### src/rtl/dmem_arbiter.sv
// Two-requester round-robin arbiter in front of a single-port data memory.
// One access per three cycles (IDLE -> ACCESS -> RESP); all memory-side outputs are registered.
module dmem_arbiter #(
    parameter int ADDR_W = 9,
    parameter int DATA_W = 32
) (
    input  logic              clk,
    input  logic              reset,
    input  logic              r0_req,
    input  logic              r1_req,
    input  logic              r0_we,
    input  logic              r1_we,
    input  logic [ADDR_W-1:0] r0_addr,
    input  logic [ADDR_W-1:0] r1_addr,
    input  logic [DATA_W-1:0] r0_wdata,
    input  logic [DATA_W-1:0] r1_wdata,
    output logic              r0_gnt,
    output logic              r1_gnt,
    output logic              r0_ack,
    output logic              r1_ack,
    output logic [DATA_W-1:0] r0_rdata,
    output logic [DATA_W-1:0] r1_rdata,
    output logic [ADDR_W-1:0] mem_addr,
    output logic              mem_read,
    output logic              mem_write,
    output logic [DATA_W-1:0] mem_wdata,
    input  logic [DATA_W-1:0] mem_rdata,
    output logic              busy
);

    typedef enum logic [1:0] {IDLE, ACCESS, RESP} state_t;

    state_t r_state;
    state_t w_next;

    logic              r_last_r1;
    logic              r_gnt0, r_gnt1;
    logic              r_ack0, r_ack1;
    logic              r_mem_read, r_mem_write;
    logic [ADDR_W-1:0] r_mem_addr;
    logic [DATA_W-1:0] r_mem_wdata;
    logic [DATA_W-1:0] r_rdata0, r_rdata1;

    logic              w_start, w_finish, w_pick_r1, w_we;
    logic [ADDR_W-1:0] w_addr;
    logic [DATA_W-1:0] w_wdata;

    always_ff @(posedge clk or negedge reset) begin
        if (!reset) r_state <= IDLE;
        else        r_state <= w_next;
    end

    always_comb begin
        w_next = r_state;
        case (r_state)
            IDLE:    if (r0_req || r1_req) w_next = ACCESS;
            ACCESS:  w_next = RESP;
            RESP:    w_next = IDLE;
            default: w_next = IDLE;
        endcase
    end

    // On a tie the requester that was not granted last wins; a lone request always wins.
    assign w_pick_r1 = r1_req && (!r0_req || !r_last_r1);
    assign w_start   = (r_state == IDLE) && (r0_req || r1_req);
    assign w_finish  = (r_state == ACCESS);
    assign w_we      = w_pick_r1 ? r1_we    : r0_we;
    assign w_addr    = w_pick_r1 ? r1_addr  : r0_addr;
    assign w_wdata   = w_pick_r1 ? r1_wdata : r0_wdata;

    always_ff @(posedge clk or negedge reset) begin
        if (!reset) begin
            r_last_r1   <= 1'b1;
            r_gnt0      <= 1'b0;
            r_gnt1      <= 1'b0;
            r_ack0      <= 1'b0;
            r_ack1      <= 1'b0;
            r_mem_read  <= 1'b0;
            r_mem_write <= 1'b0;
            r_mem_addr  <= '0;
            r_mem_wdata <= '0;
            r_rdata0    <= '0;
            r_rdata1    <= '0;
        end else if (w_start) begin
            r_last_r1   <= w_pick_r1;
            r_gnt0      <= !w_pick_r1;
            r_gnt1      <= w_pick_r1;
            r_mem_read  <= !w_we;
            r_mem_write <= w_we;
            r_mem_addr  <= w_addr;
            r_mem_wdata <= w_wdata;
        end else if (w_finish) begin
            // Memory-side registers return to zero so they are only non-zero during ACCESS.
            r_gnt0      <= 1'b0;
            r_gnt1      <= 1'b0;
            r_ack0      <= r_gnt0;
            r_ack1      <= r_gnt1;
            r_mem_read  <= 1'b0;
            r_mem_write <= 1'b0;
            r_mem_addr  <= '0;
            r_mem_wdata <= '0;
            if (r_mem_read && r_gnt0) r_rdata0 <= mem_rdata;
            if (r_mem_read && r_gnt1) r_rdata1 <= mem_rdata;
        end else begin
            r_ack0 <= 1'b0;
            r_ack1 <= 1'b0;
        end
    end

    assign r0_gnt    = r_gnt0;
    assign r1_gnt    = r_gnt1;
    assign r0_ack    = r_ack0;
    assign r1_ack    = r_ack1;
    assign r0_rdata  = r_rdata0;
    assign r1_rdata  = r_rdata1;
    assign mem_addr  = r_mem_addr;
    assign mem_read  = r_mem_read;
    assign mem_write = r_mem_write;
    assign mem_wdata = r_mem_wdata;
    assign busy      = (r_state != IDLE);

endmodule

### config.mk
export PLATFORM = asap7
export DESIGN_NAME = dmem_arbiter
export DESIGN_NICKNAME = d
export VERILOG_FILES = /design/src/rtl/dmem_arbiter.sv
export SDC_FILE = /design/constraint.sdc
export NUM_CORES = 1
export LEC_CHECK = 0
export BUFFER_PORTS_ARGS = -buffer_cell BUFx4_ASAP7_75t_R
export CORE_ASPECT_RATIO = 1.4
export CORE_MARGIN = 1
export CORE_UTILIZATION = 54
export CORNER = WC
export DETAILED_ROUTE_END_ITERATION = 16
export GPL_TIMING_DRIVEN = 0
export PLACE_DENSITY = 0.95
export SETUP_SLACK_MARGIN = 30.0
export SLEW_MARGIN = 5
export SYNTH_ARGS = -nofsm -noshare
export SYNTH_HDL_FRONTEND = slang
export SYNTH_SLANG_ARGS = --single-unit
### constraint.sdc
# times in ps, capacitances in fF
create_clock -name clk -period 660 [get_ports clk]
set_input_delay 198 -clock clk [delete_from_list [all_inputs] [get_ports clk]]
set_output_delay 198 -clock clk [all_outputs]
set_load 2 [all_outputs]
## Yosys cells after proc, flatten, opt, wreduce, memory -nomap -nowiden

Index checks and enable logic that the tools add are counted.

| storage, ports and cells | value |
|---|---|
| register bits after elaboration | 114 |
| bits of input ports | 120 |
| output and inout bits | 112 |
| logic and storage cells | 46 |

| operators by class | value |
|---|---|
| eq/ne operators | 2 |
| mux-type cells | 16 |
| bitwise logic cells | 1 |
| reductions and logical operators | 15 |

Operators by type and width:

| cell | count |
|---|---|
| 32-bit 2-to-1 mux | 3 |
| 9-bit 2-to-1 mux | 3 |
| 1-bit 2-to-1 mux | 8 |
| 3-bit AND reduction | 2 |
| 1-bit logical AND | 4 |
| 1-bit logical NOT | 4 |
| 2-bit case mux with 2 select lines | 1 |
| 2-bit nonzero test | 2 |
| 2-bit by 1-bit equality test with 1-bit output (second input constant) | 1 |
| 2-bit logical NOT | 1 |
| 1-bit logical OR | 2 |
| 2-bit 2-to-1 mux | 1 |
| 2-bit by 1-bit != test with 1-bit output (second input constant) | 1 |
| 1-bit inverter | 1 |

## Longest topological paths before layout

Gate-level depths: netlist (run 1).

| depth | value |
|---|---|
| word-level depth | 6 |
| gate-level depth with buffers | 6 |
| mapped depth without buffers | 5 |

## Least setup slack after synthesis (run 1)

OpenSTA, ideal clock, no wires.

| path | value |
|---|---|
| kind | input port to flip-flop |
| from | input port r0_req |
| to | register r_mem_write (netlist: mem_write) |
| arrival time | 399.7 ps |
| path slack | 227.0 ps |
| stages on the path | 5 |
| cell sequence | OR2x2 -> OAI21x1 -> BUFx2 -> AO32x1 -> BUFx2 |

| between the ends | value |
|---|---|
| longest elaborated chain between the ends | 5 |
| elaborated cells between the ends (all ways) | 8 |
| classes of those cells | 2 x mux; 6 x reduce/logical |

Ends and longest elaborated chain:

| what | RTL line | text |
|---|---|---|
| start: declaration | 9 | `input logic r0_req,` |
| 1-bit logical NOT | 64 | `assign w_pick_r1 = r1_req && (!r0_req \|\| !r_last_r1);` |
| 1-bit logical OR | 64 |  |
| 1-bit logical AND | 64 |  |
| 1-bit 2-to-1 mux | 67 | `assign w_we = w_pick_r1 ? r1_we : r0_we;` |
| 1-bit 2-to-1 mux | 84 | `end else if (w_start) begin` |
| end signal: assignment | 89 | `r_mem_write <= w_we;` |
| end: declaration | 39 | `logic r_mem_read, r_mem_write;` |

Parallel ways exist; a longest one is shown, timed or not.
A chain may end at the register's enable or synchronous reset.

## Worst setup path after layout (run 1)

| path | value |
|---|---|
| from | register r_state[1] |
| to | output port busy |

| between the ends | value |
|---|---|
| longest elaborated chain between the ends | 1 |

Ends and longest elaborated chain:

| what | RTL line | text |
|---|---|---|
| start: declaration | 33 | `state_t r_state;` |
| start signal: assignment | 50 | `else r_state <= w_next;` |
| 2-bit nonzero test | 120 | `assign busy = (r_state != IDLE);` |
| end: declaration | 28 | `output logic busy` |

No other way between the ends.

==> results of run 1 <==
## cells by family (layout without fill, tap and decap cells)
kind of cell / Yosys count / in the layout / share of synthesized area, %
AOI/OAI and AO/OA: 160 / 160 / 24.0
buffers and inverters: 151 / 416 / 10.6
DFF: 114 / 114 / 57.0
other: 1 / 114 / 0.0577
and+or+nand+nor: 71 / 71 / 8.31
## worst max-delay path by stage
stage,endpoint,slack [ps],cells past startpoint
5_1_grt,busy,99,3
4_1_cts,busy,110,3
3_5_place_dp,mem_wdata[6]$_DFFE_PN0P_,146,6
6_report,busy,113,3
3_3_place_gp,mem_wdata[4]$_DFFE_PN0P_,151,6
2_1_floorplan,mem_write$_DFFE_PN0P_,227,5
## layout make-up
type | count | area share (%)
Sequential cell | 114 | 38.1
Multi-Input combinational cell | 231 | 21.6
Timing Repair Buffer | 233 | 21.5
Inverter | 118 | 4.55
Tie cell | 114 | 4.40
Clock buffer | 26 | 4.28
Tap cell | 102 | 2.62
Buffer | 33 | 2.55
Clock inverter | 6 | 0.412
## metrics by stage
stage	std cells	setup slack (ps)	area (um2)	power [uW]	utilization (%)
floorplan	610	227	80.7	651	-
global placement	943	151	107	841	78.4
detailed placement	945	146	108	852	79.0
CTS	977	110	113	1040	82.9
global route	977	98.6	113	1070	82.9
finish	977	113	113	1040	82.9
## per-layer routing
metal  wire [um]  GRT usage, %  up-vias
M7             0             0        -
M6             0             0        0
M5            71          3.67        0
M4           336          8.00       82
M3           978          25.6      617
M2           583          25.1     3278
M1             -             -     2222
## power groups by stage
stage          Clock [uW]  Combinational, uW  Sequential (uW)
2_1_floorplan           0                321              330
6_report              185                518              336
5_1_grt               192                539              340
4_1_cts               186                519              336
3_3_place_gp            0                506              336
3_5_place_dp            0                515              338
## sequential cells by signal, summed over array words and instances (netlist names)
name	count
mem_wdata	32
r0_rdata	32
r1_rdata	32
mem_addr	9
r_state	2
mem_read	1
mem_write	1
r0_ack	1
r0_gnt	1
r1_ack	1
r1_gnt	1
r_last_r1	1
## layout by cell type (no fill, tap or decap), types with 2 or more instances in the layout
cell / n
BUFx4: 231
INVx1: 118
BUFx2: 22
BUFx4f: 6
BUFx6f: 2
AO21x1: 5
NAND2x1: 65
OA211x2: 3
BUFx3: 5
DFFASRHQNx1: 114
AO221x1: 41
INVx4: 2
INVx3: 4
OR4x1: 2
OAI21x1: 2
AO32x1: 3
TIEHIx1: 114
BUFx10: 20
BUFx8: 3
OA21x2: 106
==> flow_summary_export.csv, run 1 <==
group,metric,value,unit
status,status,"complete, no violations",
timing,drv_slew,0,
setup_path,crit_chain,"AND2x4 > INVx1 > BUFx4",
clock_network,path_clk_slew,21,ps
setup_path,cp-start-kind,"register",
synth,netlist_top_cells_count,"118 x INVx1, 114 x DFFASRHQNx1, 106 x OA21x2",
timing,tightest_slew,99.5,ps
pwr,clkPwrFrac,17.8,%
detailed_routing,dr.first_iter.drc_count,191,
setup_path,cp_max_fo,7,
cells_and_area,multi_input_area,24.5,um2
setup_path,worst-path-buf-inv,2,
setup_path,startpoint,"r_state[1]$_DFFE_PN0P_",
pwr,p_int,704,uW
setup_path,r2r-start,"r_state[1]$_DFFE_PN0P_",
floorplanning,num_io_pins,232,
placement,gp_congestion,0.577,
worst_hold_path,hold_class,"primary input to asynchronous set/reset pin",
synth,synth_area_leaders,"DFFASRHQNx1 57%, OA21x2 14%, AO221x1 7.9%",
setup_path,worstRegToRegCells,5,
setup_path,crit_type,"register to primary output",
synth,synth_warnings,1,
synth,yosysTopAreaCell,"DFFASRHQNx1",
setup_path,slowest_stage,"DFFASRHQNx1",
setup_path,crit_path_end_kind,"primary output",
clock_network,clk_latency,120,ps
detailed_routing,wl_per_cell,2.02,um
timing,worst_clock_skew,7.61,ps
pwr,p_per_area,9170,nW/um2
floorplanning,die-area,192,um2
job,maxCapViolCount,0,
clock_network,cts_resized,0,
floorplanning,core-area,137,um2
pwr,p_leak,1.15,uW
clock_network,root_buffer,"BUFx4",
placement,hpwl,1570,um
clock_network,cts_buffer_depth,2,
setup_path,cp_top_family,"flip-flops",
synth,syn-cell-area,75.8,um2
setup_path,cpPeakStageDelay,125,ps
detailed_routing,dr.pass1.iters,4,
grt,grt_max_degree,51,
timing,setup_viol,0,
detailed_routing,drt-vias-per-instance,6.34,
timing,whs,80.9,ps
setup_path,crit_arrival,349,ps
detailed_routing,drc,0,
cells_and_area,nFillCells,518,
grt,grt-ovfl-total,0,
setup_path,critPathRequiredTime,462,ps
synth,synthCells,497,
detailed_routing,vias,6199,
synth,ys_dominant_reg_cell,"DFFASRHQNx1",
detailed_routing,routed_wl,1970,um
pwr,swShare,32.1,%
grt,grt_pass1_wl,3150,um
clock_network,cts_setup_buffers,0,
synth,synth_top_cell_area_share,57.0,%
setup_path,r2r_setup_slack,253,ps
cells_and_area,final_layout_size_suffix_gt1_share,46.9,%
timing,max_freq,1830,MHz
synth,ys_ff_latch,114,
pwr,p_sw,334,uW
cells_and_area,diodes,0,
cells_and_area,nets,982,
synth,ys_seq_area_share,57.0,%
floorplanning,fp.dieW,12.0,um
clock_network,cts_hold_buf,0,
synth,post-synth-top-count-cell,"INVx1",
clock_network,cts.sinks,114,
timing,rsz0062_at_grt,"false",
clock_network,numCtsBuffers,17,
floorplanning,dieHeight,16.0,um
timing,slew-limit-headroom,68.9,%
pwr,pwr-share-comb,49.8,%
timing,setup_tns,0,ps
timing,hold_viol,0,
clock_network,htree_levels,4,
cells_and_area,syn2layout_area_growth,49.6,%
grt,grt_usage,12.7,%
placement,portBuffers,231,
setup_path,rr_endpoint,"mem_wdata[6]$_DFFE_PN0P_",
synth,avgSynthCellArea,0.152,um2
synth,ys_async_sr_fraction,100,%
grt,grt_pass1_vias,6006,
floorplanning,num_rows,51,
floorplanning,start_util,55.4,%
synth,yosys.cell_types.count,19,
clock_network,cts_tree,"done",
timing,period_minus_slack,547,ps
cells_and_area,ff_latch_area,43.2,um2
pwr,ir_drop,3.85,mV
detailed_routing,antenna_left,0,
pwr,seqPwrFrac,32.3,%
timing,period_share,82.9,%
(Power assumes the default switching activity.)
==> run 2, diff against run 1 <==
ABC_AREA = 1   (was default)
CORE_UTILIZATION = 49   (was 54)
PLACE_DENSITY = 0.89   (was 0.95)
clock period = 470 ps   (was 660 ps; I/O delays follow)
==> run 2 against run 1 <==
Net effect: sequential share of layout area fell by 7.8 points; cell area up 26%; sequential power is 29% higher; flip-flop and latch count is the same; non-clock buffer count increased by 21; clock power rose by 42%; critical path depth unchanged; synthesized cell count up 58%; worst setup slack got worse by 79 ps; utilization is 14 points lower.
==> flow_summary_export.csv, run 2 <==
group,metric,value,unit
status,status,"complete, no violations",
detailed_routing,drc,0,
synth,synth-simple-area-share,27.6,%
timing,max_freq,2300,MHz
timing,slew-limit-headroom,64.2,%
grt,grt_usage,10.4,%
placement,place_area,136,um2
setup_path,r2r_setup_slack,67,ps
timing,setup_tns,0,ps
timing,period_minus_slack,436,ps
setup_path,worstRegToRegCells,7,
worst_hold_path,hold_class,"primary input to asynchronous set/reset pin",
detailed_routing,vias,7461,
synth,ys_seq_area_share,41.8,%
setup_path,crit_path_end_kind,"primary output",
synth,ys_async_sr_fraction,100,%
cells_and_area,nets,1279,
pwr,p_leak,1.40,uW
detailed_routing,wl_m4,247,um
floorplanning,fp.dieW,14.3,um
cells_and_area,syn2layout_area_growth,37.8,%
setup_path,crit_arrival,295,ps
timing,setup_viol,0,
pwr,clkPwrFrac,17.0,%
timing,hold_viol,0,
detailed_routing,m2_length,674,um
cells_and_area,final_cell_area,142,um2
grt,grt-ovfl-total,0,
setup_path,critPathRequiredTime,329,ps
clock_network,clk_latency,121,ps
pwr,p_int,904,uW
setup_path,cp_max_fo,2,
synth,synth_area_leaders,"DFFASRHQNx1 42%, OAI21x1 13%, NAND3x1 9.9%",
synth,ys_dominant_reg_cell,"DFFASRHQNx1",
synth,ys_ff_latch,114,
timing,worst_clock_skew,6.94,ps
clock_network,cts.sinks,114,
setup_path,crit_type,"register to primary output",
detailed_routing,drt-vias-per-instance,5.75,
floorplanning,start_util,49.8,%
clock_network,numCtsBuffers,17,
synth,synth_xor_area_share,0,%
cells_and_area,final_layout_size_suffix_gt1_share,29.6,%
timing,tightest_slew,114,ps
synth,netlist_top_cells_count,"201 x INVx1, 114 x DFFASRHQNx1, 112 x OAI21x1",
setup_path,cp-start-kind,"register",
synth,yosysTopAreaCell,"DFFASRHQNx1",
timing,period_share,92.7,%
pwr,swShare,41.3,%
clock_network,cts_buffer_depth,2,
placement,gp_congestion,0.538,
setup_path,rr_endpoint,"r0_rdata[27]$_DFFE_PN0P_",
detailed_routing,routed_wl,2250,um
floorplanning,num_io_pins,232,
job,maxCapViolCount,0,
pwr,p_sw,638,uW
cells_and_area,final_cell_mix,"228 x BUFx4, 193 x INVx1, 114 x DFFASRHQNx1, 114 x TIEHIx1, 112 x OAI21x1",
clock_network,htree_levels,4,
cells_and_area,diodes,0,
synth,synth_warnings,1,
grt,grt_max_degree,45,
clock_network,cts_tree,"done",
pwr,seqPwrFrac,28.0,%
synth,synth_top_cell_area_share,41.8,%
detailed_routing,antenna_left,0,
timing,drv_slew,0,
grt,grt_pass1_wl,3630,um
grt,grt_pass1_vias,7407,
floorplanning,core-area,208,um2
synth,avgSynthCellArea,0.131,um2
floorplanning,die-area,274,um2
detailed_routing,wl_m3,1200,um
pwr,p_per_area,10800,nW/um2
detailed_routing,dr.first_iter.drc_count,122,
cells_and_area,instances_no_fill,1298,
placement,placed_cells,1258,
setup_path,r2r-start,"r_state[1]$_DFFE_PN0P_",
synth,synthCells,787,
placement,hpwl,1820,um
floorplanning,num_rows,63,
synth,synth_compound_area_share,17.8,%
pwr,pwr-share-comb,55.0,%
clock_network,root_buffer,"BUFx4",
detailed_routing,dr.pass1.iters,3,
placement,portBuffers,230,
synth,syn-cell-area,103,um2
cells_and_area,layout_commonest_cell,"BUFx4",
synth,post-synth-top-count-cell,"INVx1",
synth,synth_comb_area_leader,"simple AND/OR/NAND/NOR gates",
synth,yosys.cell_types.count,18,
synth,synth_fa_ha_area_share,0,%
detailed_routing,wl_per_cell,1.73,um
floorplanning,dieHeight,19.2,um
pwr,ir_drop,3.61,mV
timing,rsz0062_at_grt,"true",
clock_network,path_clk_slew,22,ps
[run 2: changes by cell type in the layout (fill, tap and decap cells not counted), sizes merged, moves of 18 or more]
cell / delta
AOI21: +44
AO221: -41
NAND2: +46
OAI21: +110
OA21: -106
NOR2: +87
BUF: +18
INV: +90
NAND3: +64
[run 2: how the worst max path moves through the flow]
stage / startpoint / endpoint / slack, ps / cells past startpoint
6_report: mem_read$_DFFE_PN0P_ / mem_read / 34 / 3
4_1_cts: mem_read$_DFFE_PN0P_ / mem_read / 21 / 3
5_1_grt: r_state[1]$_DFFE_PN0P_ / busy / 22 / 2
2_1_floorplan: r1_req / mem_wdata[10]$_DFFE_PN0P_ / 77 / 7
3_5_place_dp: r0_req / mem_wdata[16]$_DFFE_PN0P_ / 34 / 7
3_3_place_gp: r0_req / mem_wdata[16]$_DFFE_PN0P_ / 37 / 7
[run 2: metal layers]
| layer | up-vias | track usage, % | share of wire [%] |
|---|---|---|---|
| M1 | 2971 | - | - |
| M2 | 3896 | 19.2 | 30 |
| M3 | 454 | 22.5 | 53 |
| M4 | 140 | 5.16 | 11 |
| M5 | 0 | 3.73 | 5.8 |
| M6 | 0 | 0 | 0 |
| M7 | - | 0 | 0 |
[run 2: cells by family (layout without fill, tap and decap cells)]
group	Yosys count	count (layout)
DFF	114	114
other	1	114
and+or+nand+nor	262	262
AOI/OAI and AO/OA	158	158
buffers and inverters	252	524
[run 2: cell type report]
type | count | area [um2]
plain buffers | 47 | 4.16
clock buffers | 23 | 4.51
inverters | 205 | 9.17
flip-flops and latches | 114 | 43.2
repair buffers | 240 | 24.9
well taps | 126 | 3.67
multi-input cells | 420 | 46.9
tie cells | 114 | 4.99
clock inverters | 9 | 0.816
fillers | 1023 | 65.3
[run 2: worst max-delay path, cell delays in order (launching register included)]
cell         delay, ps
DFFASRHQNx1         99
INVx2               22
BUFx6f              28
BUFx6f              23
[run 2: repair_timing]
action,4_1_cts,5_1_grt
endpoints found under the setup margin,4,9
setup buffers,6,2
gates resized for setup,7,9
hold buffers,0,0
pin swaps,1,1
[run 2: power by group through the flow]
| stage | clock, uW | sequential (uW) | combinational, uW |
|---|---|---|---|
| after global placement | 0 | 437 | 828 |
| after floorplan | 0 | 434 | 546 |
| after CTS | 265 | 431 | 855 |
| final | 263 | 432 | 848 |
| after global routing | 273 | 437 | 893 |
| after detailed placement | 0 | 439 | 839 |
[run 2: metrics by stage]
step	power [uW]	setup slack [ps]	hold slack, ps	util (%)
final	1540	34.3	27.2	68.6
after global routing	1600	22.0	21.6	68.6
after detailed placement	1280	34.1	94.4	65.6
after global placement	1270	37.0	92.4	65.2
after floorplan	980	76.5	89.4	-
after CTS	1550	20.7	24.1	68.4
==> run 3, diff against run 2 <==
==> constraint.sdc (replaced) <==
# times in ps, capacitances in fF
create_clock -name clk -period 470 [get_ports clk]
set_input_delay 23.5 -clock clk [delete_from_list [all_inputs] [get_ports clk]]
set_output_delay 23.5 -clock clk [all_outputs]
set_load 2 [all_outputs]
==> run 3 against run 2 <==
Net effect: critical path depth grew 5; sequential power is essentially flat; clock skew grew 0.81 ps; first-iteration DRC count shrank 3.3%; wire length grew 24%; cell count grew 18%; via count grew 20%; register-to-register slack lost 27 ps; non-clock buffer count grew 239.
==> flow_summary_export.csv, run 3 (synthesis results as in run 2) <==
group,metric,value,unit
status,status,"complete, no violations",
clock_network,cts_setup_buffers,0,
timing,fin_ws,39.6,ps
clock_network,htree_levels,4,
placement,hpwl,1820,um
cells_and_area,final_cell_mix,"265 x BUFx2, 230 x BUFx4, 201 x INVx1, 114 x DFFASRHQNx1, 114 x TIEHIx1",
floorplanning,core-area,208,um2
setup_path,crit_arrival,520,ps
timing,drv_slew,0,
timing,tightest_slew,213,ps
timing,worst_clock_skew,7.75,ps
detailed_routing,antenna_left,0,
detailed_routing,routed_wl,2790,um
setup_path,crit_path_end_kind,"register",
placement,gp_congestion,0.538,
cells_and_area,diodes,0,
setup_path,cp-start-kind,"register",
worst_hold_path,hold_class,"primary input to register",
floorplanning,dieHeight,19.2,um
detailed_routing,wl_per_cell,1.82,um
clock_network,path_clk_slew,23,ps
cells_and_area,final_layout_size_suffix_gt1_share,41.0,%
grt,grt-ovfl-total,0,
cells_and_area,instances_no_fill,1537,
detailed_routing,wl_m4,263,um
timing,slew-limit-headroom,33.3,%
setup_path,critPathRequiredTime,559,ps
pwr,p_leak,1.64,uW
pwr,p_per_area,10200,nW/um2
timing,hold_viol,0,
clock_network,clk_latency,122,ps
floorplanning,start_util,49.8,%
detailed_routing,vias,8971,
detailed_routing,dr.first_iter.drc_count,118,
timing,setup_viol,0,
setup_path,r2r_setup_slack,40,ps
placement,portBuffers,230,
clock_network,numCtsBuffers,17,
timing,rsz0062_at_grt,"false",
timing,setup_tns,0,ps
grt,grt_usage,12.8,%
floorplanning,fp.dieW,14.3,um
timing,whs,8.44,ps
setup_path,crit_type,"register to register",
timing,period_share,91.6,%
clock_network,cts_buffer_depth,2,
detailed_routing,drt-vias-per-instance,5.84,
job,maxCapViolCount,0,
detailed_routing,m2_length,794,um
detailed_routing,dr.pass1.iters,4,
pwr,ir_drop,3.83,mV
floorplanning,die-area,274,um2
floorplanning,num_rows,63,
cells_and_area,nets,1518,
cells_and_area,layout_commonest_cell,"BUFx2",
timing,period_minus_slack,430,ps
clock_network,root_buffer,"BUFx4",
detailed_routing,wl_m3,1570,um
cells_and_area,final_cell_area,160,um2
cells_and_area,syn2layout_area_growth,54.4,%
placement,placed_cells,1258,
floorplanning,num_io_pins,232,
placement,place_area,136,um2
clock_network,cts_tree,"done",
setup_path,cp_max_fo,10,
placement,pre_cts_ws,77.1,ps
timing,max_freq,2320,MHz
clock_network,cts.sinks,114,
detailed_routing,drc,0,
grt,grt_pass1_vias,9034,
grt,grt_pass1_wl,4470,um
grt,grt_max_degree,45,
[run 3: changes by cell type in the layout (fill, tap and decap cells not counted)]
cell    previous run  this run
BUFx2             27       265
BUFx3             19        21
BUFx4            228       230
BUFx6f             4         1
INVx1            193       201
INVx2             10         2
[run 3: report_power, final]
group / switching [uW] / total, uW / internal (uW)
sequential: 39.3 / 435 / 396
clock: 102 / 264 / 163
combinational: 528 / 924 / 395
[run 3: worst max-delay path: stages (launching register included)]
cell	delay (ps)
DFFASRHQNx1	111
INVx1	38
NAND2x1	41
BUFx2	69
AOI21x1	29
NOR2x1	22
BUFx2	33
OAI21x1	19
BUFx2	32
[run 3: final cells by class]
cell class                 count  area (um2)
tie                          114        4.99
fill                         802        48.1
sequential                   114        43.2
inverter                     205        9.05
clock inverter                 9       0.816
clock buffer                  23        4.51
buffer                        47        4.11
timing repair buffer         479        42.3
tap                          126        3.67
multi-input combinational    420        46.9
[run 3: path summary, 6_finish.rpt]
check,cells after the start,end,startpoint
max in group asynchronous,6,mem_wdata[7]$_DFFE_PN0P_,reset
max,8,mem_wdata[16]$_DFFE_PN0P_,r_last_r1$_DFFE_PN1P_
max reg2reg,8,mem_wdata[16]$_DFFE_PN0P_,r_last_r1$_DFFE_PN1P_
min reg2reg,3,r0_rdata[17]$_DFFE_PN0P_,r0_rdata[17]$_DFFE_PN0P_
min,5,r0_rdata[19]$_DFFE_PN0P_,mem_rdata[19]
min in group asynchronous,6,r0_rdata[7]$_DFFE_PN0P_,reset
[run 3: timing repair]
action                                  4_1_cts  5_1_grt
gates resized for setup                       0        2
hold endpoints to repair                    227        0
hold buffers                                247        0
endpoints found under the setup margin        0        3
[run 3: metrics by stage]
stage	total power, uW	util, %
floorplan	980	-
detailed placement	1280	65.6
finish	1620	76.8
global route	1680	76.8
global placement	1270	65.2
CTS	1620	76.8
[run 3: metal layers]
layer	track usage [%]	vias to the layer above	share of wire [%]
M1	-	3449	-
M2	22.9	4756	28
M3	29.7	606	56
M4	4.60	156	9.4
M5	4.55	2	5.8
M6	0	2	0
M7	0.146	-	0.11
